## config.mk

```make
export PLATFORM = ihp-sg13g2
export DESIGN_NAME = bus_rr
export DESIGN_NICKNAME = d
export VERILOG_FILES = /design/src/rtl/bus_rr.sv
export SDC_FILE = /design/constraint.sdc
export NUM_CORES = 1
export LEC_CHECK = 0
export ABC_CLOCK_PERIOD_IN_PS = 800
export BUFFER_PORTS_ARGS = -buffer_cell sg13g2_buf_2
export CORE_MARGIN = 17
export CORE_UTILIZATION = 26
export DETAILED_ROUTE_END_ITERATION = 7
export PLACE_DENSITY = 0.8
export SYNTH_ARGS = -nofsm -noshare
export SYNTH_HDL_FRONTEND = slang
export SYNTH_SLANG_ARGS = --single-unit
```

## constraint.sdc

```tcl
create_clock -name clk -period 0.8 [get_ports clk]
set_input_delay 0.16 -clock clk [delete_from_list [all_inputs] [get_ports clk]]
set_output_delay 0.16 -clock clk [all_outputs]
set_load 0.1 [all_outputs]
```

## src/rtl/bus_rr.sv

```systemverilog
// bus_rr: shared-bus interconnect with a round-robin arbiter, an optional hold limit,
// a windowed address decoder and a registered read-return select.
module bus_rr #(
  parameter int unsigned NUM_M    = 2,
  parameter int unsigned NUM_S    = 2,
  parameter int unsigned AW       = 8,
  parameter int unsigned DW       = 32,
  parameter int unsigned WIN_BITS = 5,
  parameter int unsigned MAX_HOLD = 0
) (
  input  logic                clk,
  input  logic                reset,
  input  logic [NUM_M-1:0]    m_req,
  input  logic [NUM_M-1:0]    m_wr,
  input  logic [NUM_M*AW-1:0] m_address,
  input  logic [NUM_M*DW-1:0] m_dout,
  output logic [NUM_M-1:0]    m_grant,
  output logic [DW-1:0]       m_din,
  input  logic [NUM_S*DW-1:0] s_dout,
  output logic [NUM_S-1:0]    s_sel,
  output logic [AW-1:0]       s_address,
  output logic                s_wr,
  output logic [DW-1:0]       s_din,
  output logic                s_err
);

  localparam int unsigned MW  = (NUM_M > 1) ? $clog2(NUM_M) : 1;
  localparam int unsigned HW  = (MAX_HOLD > 1) ? $clog2(MAX_HOLD) : 1;
  localparam int unsigned AW1 = AW + 1;
  // Terminal hold count; the counter saturates here so a late competitor still hits the limit.
  localparam logic [HW-1:0] HoldLast = (MAX_HOLD == 0) ? '0 : HW'(MAX_HOLD - 1);

  logic [NUM_M-1:0] grant_q, grant_d;
  logic [HW-1:0]    hold_q, hold_d;
  logic [NUM_S-1:0] rsel_q;
  logic             err_q, err_d;
  logic [MW-1:0]    owner, next_owner;
  logic [AW-1:0]    slv_idx;
  logic             active, mapped, others_req, hold_hit, found;
  int unsigned      idx;

  assign m_grant = grant_q;
  assign s_err   = err_q;

  // Encode the one-hot grant into the owner index.
  always_comb begin
    owner = '0;
    for (int i = 0; i < NUM_M; i++) begin
      if (grant_q[i]) owner = MW'(i);
    end
  end

  assign s_address = m_address[owner*AW +: AW];
  assign s_wr      = m_wr[owner];
  assign s_din     = m_dout[owner*DW +: DW];

  // Address decode: one window per slave; anything above the last slave is unmapped.
  always_comb begin
    active  = m_req[owner];
    slv_idx = s_address >> WIN_BITS;
    mapped  = ({1'b0, slv_idx} < AW1'(NUM_S));
    s_sel   = '0;
    for (int k = 0; k < NUM_S; k++) begin
      s_sel[k] = active && ({1'b0, slv_idx} == AW1'(k));
    end
    err_d = active && !mapped;
  end

  // Read return uses the select registered from the previous address phase.
  always_comb begin
    m_din = '0;
    for (int k = 0; k < NUM_S; k++) begin
      if (rsel_q[k]) m_din = m_din | s_dout[k*DW +: DW];
    end
  end

  // Round-robin arbitration with hold limit and hold-counter next state.
  always_comb begin
    others_req = |(m_req & ~grant_q);
    hold_hit   = (MAX_HOLD != 0) && (hold_q == HoldLast) && others_req;
    next_owner = owner;
    found      = 1'b0;
    idx        = 0;
    if (!(m_req[owner] && !hold_hit) && others_req) begin
      for (int i = 1; i < NUM_M; i++) begin
        idx = (int'(owner) + i) % NUM_M;
        if (!found && m_req[idx]) begin
          next_owner = MW'(idx);
          found      = 1'b1;
        end
      end
    end
    grant_d             = '0;
    grant_d[next_owner] = 1'b1;
    if (next_owner == owner && m_req[owner]) begin
      hold_d = (MAX_HOLD == 0 || hold_q == HoldLast) ? hold_q : hold_q + 1'b1;
    end else begin
      hold_d = '0;
    end
  end

  // State registers with synchronous reset.
  always_ff @(posedge clk) begin
    if (reset) begin
      grant_q <= NUM_M'(1);
      hold_q  <= '0;
      rsel_q  <= '0;
      err_q   <= 1'b0;
    end else begin
      grant_q <= grant_d;
      hold_q  <= hold_d;
      rsel_q  <= s_sel;
      err_q   <= err_d;
    end
  end

endmodule
```

==> reports/qor.csv, run 1 <==
stage,metric,value,unit
synth,largest area contributor in the netlist,mux2_1,
synth,Post-Syn Instances,144,
outcome,failing step,detailed placement,
placed_design,Buffers on Ports,227,
synth,ranking of synthesized cells by area,"mux2_1 40%, a22oi_1 20%, dfrbpq_1 13%",
synth,Ys Warns,1,
synth,mean post-synth cell area,12.7,um^2
synth,Synth top area share,0.396,
synth,synthesized flop and latch total,5,
floorplan,row cnt,21,
synth,sequential share of the synthesized area,0.134,
floorplan,Top Ports,228,
synth,post-synth cell types,17,
outcome,outcome,aborted with a tool error,
synth,Post-Syn Area,1830,um^2
outcome,Err,"[ERROR DPL-0038] Utilization greater than 100%, impossible to legalize",
placed_design,GP Congestion,0.639,
floorplan,Starting Density,0.277,
floorplan,die height,118,um
floorplan,Die W,118,um
-- Yosys cell counts --
cell	number
tiehi	1
buf_1	4
a21oi_2	1
nor2b_1	2
nor3_1	4
buf_4	4
nor2_1	4
buf_2	5
dfrbpq_1	5
a21oi_1	2
mux2_1	40
and2_1	1
or3_1	1
buf_8	1
inv_1	34
a22oi_1	33
nand2b_1	2
-- through the flow --
step	cell area (um^2)	setup TNS [ns]	hold slack, ns	instances	worst slack, ns
2_1_floorplan	2080	-3.08	0.213	148	-0.246
3_3_place_gp	7150	-4.20	0.311	395	-0.104
-- kinds of logic after synthesis --
group           synth area share
buf+inv                    0.186
mux                        0.396
compound gates             0.213
simple gates              0.0673
flops                      0.134
other cells              0.00396
==> run 2: changes to the inputs <==
==> config.mk (replaced) <==
export PLATFORM = ihp-sg13g2
export DESIGN_NAME = bus_rr
export DESIGN_NICKNAME = d
export VERILOG_FILES = /design/src/rtl/bus_rr.sv
export SDC_FILE = /design/constraint.sdc
export NUM_CORES = 1
export LEC_CHECK = 0
export ABC_CLOCK_PERIOD_IN_PS = 1000
export BUFFER_PORTS_ARGS = -buffer_cell sg13g2_buf_2
export CORE_AREA = 17 17 108 111
export DETAILED_ROUTE_END_ITERATION = 7
export DIE_AREA = 0 0 125 128
export PLACE_DENSITY_LB_ADDON = 0.15
export SYNTH_ARGS = -nofsm -noshare
export SYNTH_HDL_FRONTEND = slang
export SYNTH_SLANG_ARGS = --single-unit
==> constraint.sdc (replaced) <==
create_clock -name clk -period 1 [get_ports clk]
set_input_delay 0.2 -clock clk [delete_from_list [all_inputs] [get_ports clk]]
set_output_delay 0.2 -clock clk [all_outputs]
set_load 0.1 [all_outputs]
==> run 2 against run 1 <==
The flow now finishes, with violations (setup timing). Synthesized area is the same. Synthesized cell count did not move.
==> reports/qor.csv, run 2 <==
stage,metric,value,unit,change
synth,Synth top area share,0.396,,unchanged
placed_design,Placed Cells,382,,
sta,fmax,908,MHz,
setup_path,Reg2Reg Capture Point,rsel_q[0],,
cts,CTS Buf Count,3,,
power,Seq pwr share,0.119,,
floorplan,Die W,125,um,was 118 um
final_layout,Finished Cell Area,7280,um^2,
setup_path,CP Launch Point,m_grant[1],,
synth,largest area contributor in the netlist,mux2_1,,unchanged
setup_path,FF-to-FF setup slack,0.07,ns,
synth,mean post-synth cell area,12.7,um^2,unchanged
floorplan,tapcells inserted,0,,
sta,clk_skew,0.000968,ns,
hold_path,hold depth,2,,
placed_design,DP Area,6760,um^2,
grt,Congestion Overflow GR,0,,
setup_path,R2R cell count,8,,
synth,Post-Syn Area,1830,um^2,unchanged
hold_path,Hold EP,s_err,,
outcome,failing checks,setup timing,,
cts,CTS tree,built,,
grt,vias in the first global route,2227,,
grt,initial antenna violation count,0,,
sta,total negative slack,-3.27,ns,
sta,minimum clock period,1.10,ns,
routing,router iterations before antenna repair,4,,
synth,Ys Warns,1,,unchanged
floorplan,core area,8230,um^2,
setup_path,Crit Path Max Fanout,8,,
floorplan,Die ar.,16000,um^2,
floorplan,Top Ports,228,,unchanged
synth,Post-Syn Instances,144,,unchanged
placed_design,hpwl dp,11500,um,
sta,max-fanout violation count,0,,
power,total chip power,2.41,mW,
hold_path,min-delay src,reset,,
final_layout,Layout Utilization,0.885,,
sta,slew of the pin with the lowest slew margin,0.222,ns,
final_layout,"most common cell after layout, fill and taps aside",buf_2,,
power,peak supply drop,2.20,mV,
synth,commonest cells in the netlist,"40 x mux2_1, 34 x inv_1, 33 x a22oi_1",,unchanged
final_layout,Post-Layout Cell Count,399,,
sta,count of final setup violators,46,,
routing,routed len/inst,36.1,um,
routing,DRC Markers,0,,
placed_design,GP Congestion,0.665,,was 0.639
synth,ranking of synthesized cells by area,"mux2_1 40%, a22oi_1 20%, dfrbpq_1 13%",,unchanged
outcome,outcome,finished with violations,,was aborted with a tool error
grt,pin count of the biggest net entering global routing,9,,
power,Sw Ratio,0.420,,
sta,hold slack final,0.206,ns,
final_layout,most frequent cells in the layout,"156 x buf_2, 79 x buf_16, 40 x mux2_2",,
power,leakage,215,nW,
routing,vias per cell,5.30,,
synth,prevailing post-synth register cell,dfrbpq_1,,unchanged
power,PD cells,331,nW/um^2,
setup_path,Worst setup EP type,output port,,
sta,Final Hold Violating Endpoints,0,,
final_layout,fin nets,550,,
power,combinational fraction of design power,0.811,,
sta,final worst setup slack,-0.102,ns,
routing,final wirelength,14400,um,
cts,worst skew pair latency,0.16,ns,
floorplan,row cnt,24,,was 21
synth,sequential share of the synthesized area,0.134,,unchanged
power,Clock Power Share,0.069,,
final_layout,n_diodes,0,,
synth,top-count cell post-synth,mux2_1,,unchanged
sta,Max-slew headroom,0.911,,
placed_design,dpl ws,-0.00874,ns,
sta,max-slew violations,0,,
grt,first-pass GRT wire length,19700,um,
hold_path,Hold WC Path Type,in2reg,,
cts,clock buffer depth,2,,
final_layout,Area Overhead vs Synth,297,%,
sta,final worst path period share,1.10,,
cts,Root Buffer,buf_4,,
cts,H-Tree Depth,1,,
floorplan,die height,128,um,was 118 um
synth,synthesized flop and latch total,5,,unchanged
power,Int Power,1.40,mW,
placed_design,Buffers on Ports,227,,unchanged
synth,post-synth cell types,17,,unchanged
routing,via count,2115,,
routing,DRT antenna net count,0,,
setup_path,FF-to-FF Start,m_grant[1],,
flow_run,Max-Cap Viols,0,,
setup_path,Worst EP required,0.80,ns,
setup_path,crit path DAT,0.90,ns,
power,switching power,1.01,mW,
cts,# clock sinks,5,,
final_layout,fillers,205,,
final_layout,share of cells above drive strength 1,0.825,,
setup_path,kind of critical path,reg2out,,
cts,Worst-path clk slew,0.03,ns,
routing,drt initial violations,184,,
grt,Tot GR Track Use,0.120,,
sta,RSZ-0062 raised after global routing,yes,,
setup_path,Startpoint Class,flip-flop,,
floorplan,Starting Density,0.223,,was 0.277
run 2: area by class of cell:
class                   count  area (um^2)  share of cell area
clock inverters             1         5.44            0.000748
tie cells                   5         36.3             0.00498
clock buffers               3         43.5             0.00598
multi-input cells          90         1320               0.182
repair buffers            261         5370               0.738
inverters                  34          247              0.0339
flip-flops and latches      5          250              0.0344
run 2: power by group through the flow:
stage | sequential [mW] | combinational, mW | clock, mW
after floorplan | 0.302 | 0.801 | 0
after global placement | 0.287 | 1.81 | 0
after detailed placement | 0.288 | 1.83 | 0
after CTS | 0.288 | 1.93 | 0.170
after global routing | 0.289 | 2.00 | 0.186
final | 0.288 | 1.96 | 0.167
run 2: logic make-up (layout without fill, tap and decap cells):
logic type             count (synthesis)  count (layout)  synth area share
buffers and inverters                 48             299             0.186
muxes                                 40              40             0.396
AOI/OAI and AO/OA                     36              36             0.213
and+or+nand+nor                       14              14            0.0673
DFF                                    5               5             0.134
other                                  1               5           0.00396
run 2: worst max path at each step:
stage                   end  slack (ns)  cells after the start
6_report       s_address[4]       -0.10                      4
5_1_grt        s_address[4]       -0.15                      4
4_1_cts            s_sel[0]       -0.10                      4
3_5_place_dp       s_sel[0]      -0.009                      5
3_3_place_gp       s_sel[1]       0.009                      5
2_1_floorplan      s_sel[0]       -0.09                      5
run 2: routing by layer:
metal / global-route usage / vias up / wire length (um)
Metal3: 0.179 / 77 / 6330
Metal4: 0.00428 / 6 / 433
Metal2: 0.310 / 1023 / 7520
Metal1: - / 1009 / -
Metal5: 0.00339 / - / 103
run 2: critical path: stages (launching register included):
cell      delay, ns
dfrbpq_2       0.22
buf_8          0.12
buf_1          0.10
mux2_2         0.21
buf_16         0.10
run 2: what timing repair did:
action	in CTS	in global routing
hold buffers	0	0
setup endpoints to repair	74	76
setup buffers	9	4
gates resized for setup	99	5
pin swaps	2	2
Power figures use the tool's default switching activity.
==> run 3: changes to the inputs <==
--- a/config.mk
+++ b/config.mk
@@ -10,6 +10,7 @@
 export CORE_AREA = 17 17 108 111
 export DETAILED_ROUTE_END_ITERATION = 7
 export DIE_AREA = 0 0 125 128
+export MAX_ROUTING_LAYER = Metal4
 export PLACE_DENSITY_LB_ADDON = 0.15
 export SYNTH_ARGS = -nofsm -noshare
 export SYNTH_HDL_FRONTEND = slang
==> run 3 against run 2 <==
Flip-flop and latch count stayed put. Via count is 0.24% lower. Cell area stayed put. Clock skew hardly changed. The flow still finishes with violations (setup timing). Global-route usage is 4.8 points higher. Core utilization stayed put. Routed wire length is 0.31% higher. Critical endpoint is now s_din[13]. Clock power hardly changed. Die area stayed put. Non-clock buffer count stayed put. Largest power group unchanged. Setup slack worse by 0.0016 ns.
==> reports/qor.csv, run 3 (same netlist as run 2, synthesis figures left out) <==
stage,metric,value,unit,change
sta,RSZ-0062 raised after global routing,yes,,unchanged
routing,drt initial violations,209,,was 184
power,combinational fraction of design power,0.811,,about the same
floorplan,Starting Density,0.223,,unchanged
power,Sw Ratio,0.421,,was 0.420
cts,CTS Buf Count,3,,unchanged
grt,initial antenna violation count,0,,unchanged
outcome,failing checks,setup timing,,unchanged
flow_run,Max-Cap Viols,0,,unchanged
power,Clock Power Share,0.069,,about the same
sta,fmax,906,MHz,was 908 MHz
setup_path,FF-to-FF setup slack,0.08,ns,was 0.07 ns
final_layout,share of cells above drive strength 1,0.825,,unchanged
sta,count of final setup violators,45,,was 46
placed_design,hpwl dp,11500,um,unchanged
cts,Root Buffer,buf_4,,unchanged
power,leakage,215,nW,unchanged
setup_path,Crit Path Max Fanout,8,,unchanged
floorplan,Die W,125,um,unchanged
routing,vias per cell,5.29,,was 5.30
power,total chip power,2.41,mW,about the same
grt,Congestion Overflow GR,0,,unchanged
sta,clk_skew,0.000960,ns,was 0.000968 ns
final_layout,n_diodes,0,,unchanged
routing,DRT antenna net count,0,,unchanged
sta,Final Hold Violating Endpoints,0,,unchanged
setup_path,crit path DAT,0.90,ns,about the same
power,Int Power,1.40,mW,about the same
power,PD cells,331,nW/um^2,about the same
final_layout,fin nets,550,,unchanged
setup_path,kind of critical path,reg2out,,unchanged
setup_path,Worst setup EP type,output port,,unchanged
outcome,outcome,finished with violations,,unchanged
sta,Max-slew headroom,0.911,,about the same
sta,max-slew violations,0,,unchanged
placed_design,Buffers on Ports,227,,unchanged
hold_path,Hold WC Path Type,in2reg,,unchanged
grt,first-pass GRT wire length,19900,um,was 19700 um
power,Seq pwr share,0.119,,about the same
routing,final wirelength,14400,um,about the same
floorplan,Die ar.,16000,um^2,unchanged
placed_design,dpl ws,-0.00874,ns,unchanged
power,switching power,1.01,mW,about the same
sta,slew of the pin with the lowest slew margin,0.222,ns,about the same
cts,Worst-path clk slew,0.03,ns,about the same
cts,H-Tree Depth,1,,unchanged
grt,vias in the first global route,2210,,was 2227
cts,CTS tree,built,,unchanged
setup_path,Startpoint Class,flip-flop,,unchanged
routing,DRC Markers,0,,unchanged
sta,final worst setup slack,-0.103,ns,was -0.102 ns
cts,# clock sinks,5,,unchanged
floorplan,tapcells inserted,0,,unchanged
floorplan,core area,8230,um^2,unchanged
routing,routed len/inst,36.2,um,was 36.1 um
sta,max-fanout violation count,0,,unchanged
floorplan,Top Ports,228,,unchanged
grt,Tot GR Track Use,0.168,,was 0.120
final_layout,Area Overhead vs Synth,297,%,unchanged
routing,router iterations before antenna repair,4,,unchanged
grt,pin count of the biggest net entering global routing,9,,unchanged
setup_path,Worst EP required,0.80,ns,about the same
floorplan,die height,128,um,unchanged
routing,via count,2110,,was 2115
final_layout,"most common cell after layout, fill and taps aside",buf_2,,unchanged
sta,minimum clock period,1.10,ns,about the same
final_layout,most frequent cells in the layout,"156 x buf_2, 79 x buf_16, 40 x mux2_2",,unchanged
sta,final worst path period share,1.10,,about the same
cts,worst skew pair latency,0.16,ns,about the same
cts,clock buffer depth,2,,unchanged
power,peak supply drop,2.20,mV,about the same
floorplan,row cnt,24,,unchanged
placed_design,GP Congestion,0.844,,was 0.665
run 3: cell counts in the layout (fill, tap and decap cells not counted):
Identical to the previous run, type by type.
run 3: through the flow:
| step | setup TNS (ns) | area [um^2] | util | hold slack [ns] | cells |
|---|---|---|---|---|---|
| after global routing | -6.01 | 7280 | 0.885 | 0.197 | 399 |
| final | -3.29 | 7280 | 0.885 | 0.200 | 399 |
| after floorplan | -0.133 | 1880 | - | 0.253 | 148 |
| after CTS | -3.22 | 7240 | 0.880 | 0.200 | 395 |
| after detailed placement | -0.0131 | 6760 | 0.821 | 0.366 | 382 |
| after global placement | 0 | 6760 | 0.821 | 0.359 | 382 |
run 3: power by group through the flow:
stage	sequential (mW)	combinational (mW)	clock (mW)
finish	0.288	1.96	0.167
global route	0.289	2.00	0.186
CTS	0.288	1.93	0.170
detailed placement	0.288	1.83	0
global placement	0.287	1.81	0
floorplan	0.302	0.801	0
run 3: routing by layer:
metal   global-route usage  wire length (um)
Metal2               0.314              7650
Metal3               0.182              6420
Metal4            0.000612               349
Metal5                   -                 0
run 3: worst paths after layout:
path                            startpoint    endpoint  cells past startpoint
worst max-delay path            m_grant[1]   s_din[13]                      4
worst min-delay path                 reset       s_err                      2
worst max register to register  m_grant[1]   rsel_q[0]                      8
worst min register to register  m_grant[0]  m_grant[1]                      2
run 3: cell type report:
cell class / count / area [um^2]
Clock buffer: 3 / 43.5
Clock inverter: 1 / 5.44
Fill cell: 205 / 949
Inverter: 34 / 247
Multi-Input combinational cell: 90 / 1320
Sequential cell: 5 / 250
Tie cell: 5 / 36.3
Timing Repair Buffer: 261 / 5370
run 3: what timing repair did:
item | in CTS | in global routing
hold buffers | 0 | 0
gates resized for setup | 99 | 5
setup buffers | 9 | 4
endpoints found under the setup margin | 74 | 76
pin swaps | 2 | 2
run 3: critical path, cell delays in order (launching register included):
cell and delay, ns:
dfrbpq_2 0.22, buf_8 0.12, buf_2 0.10, mux2_2 0.20
buf_16 0.10
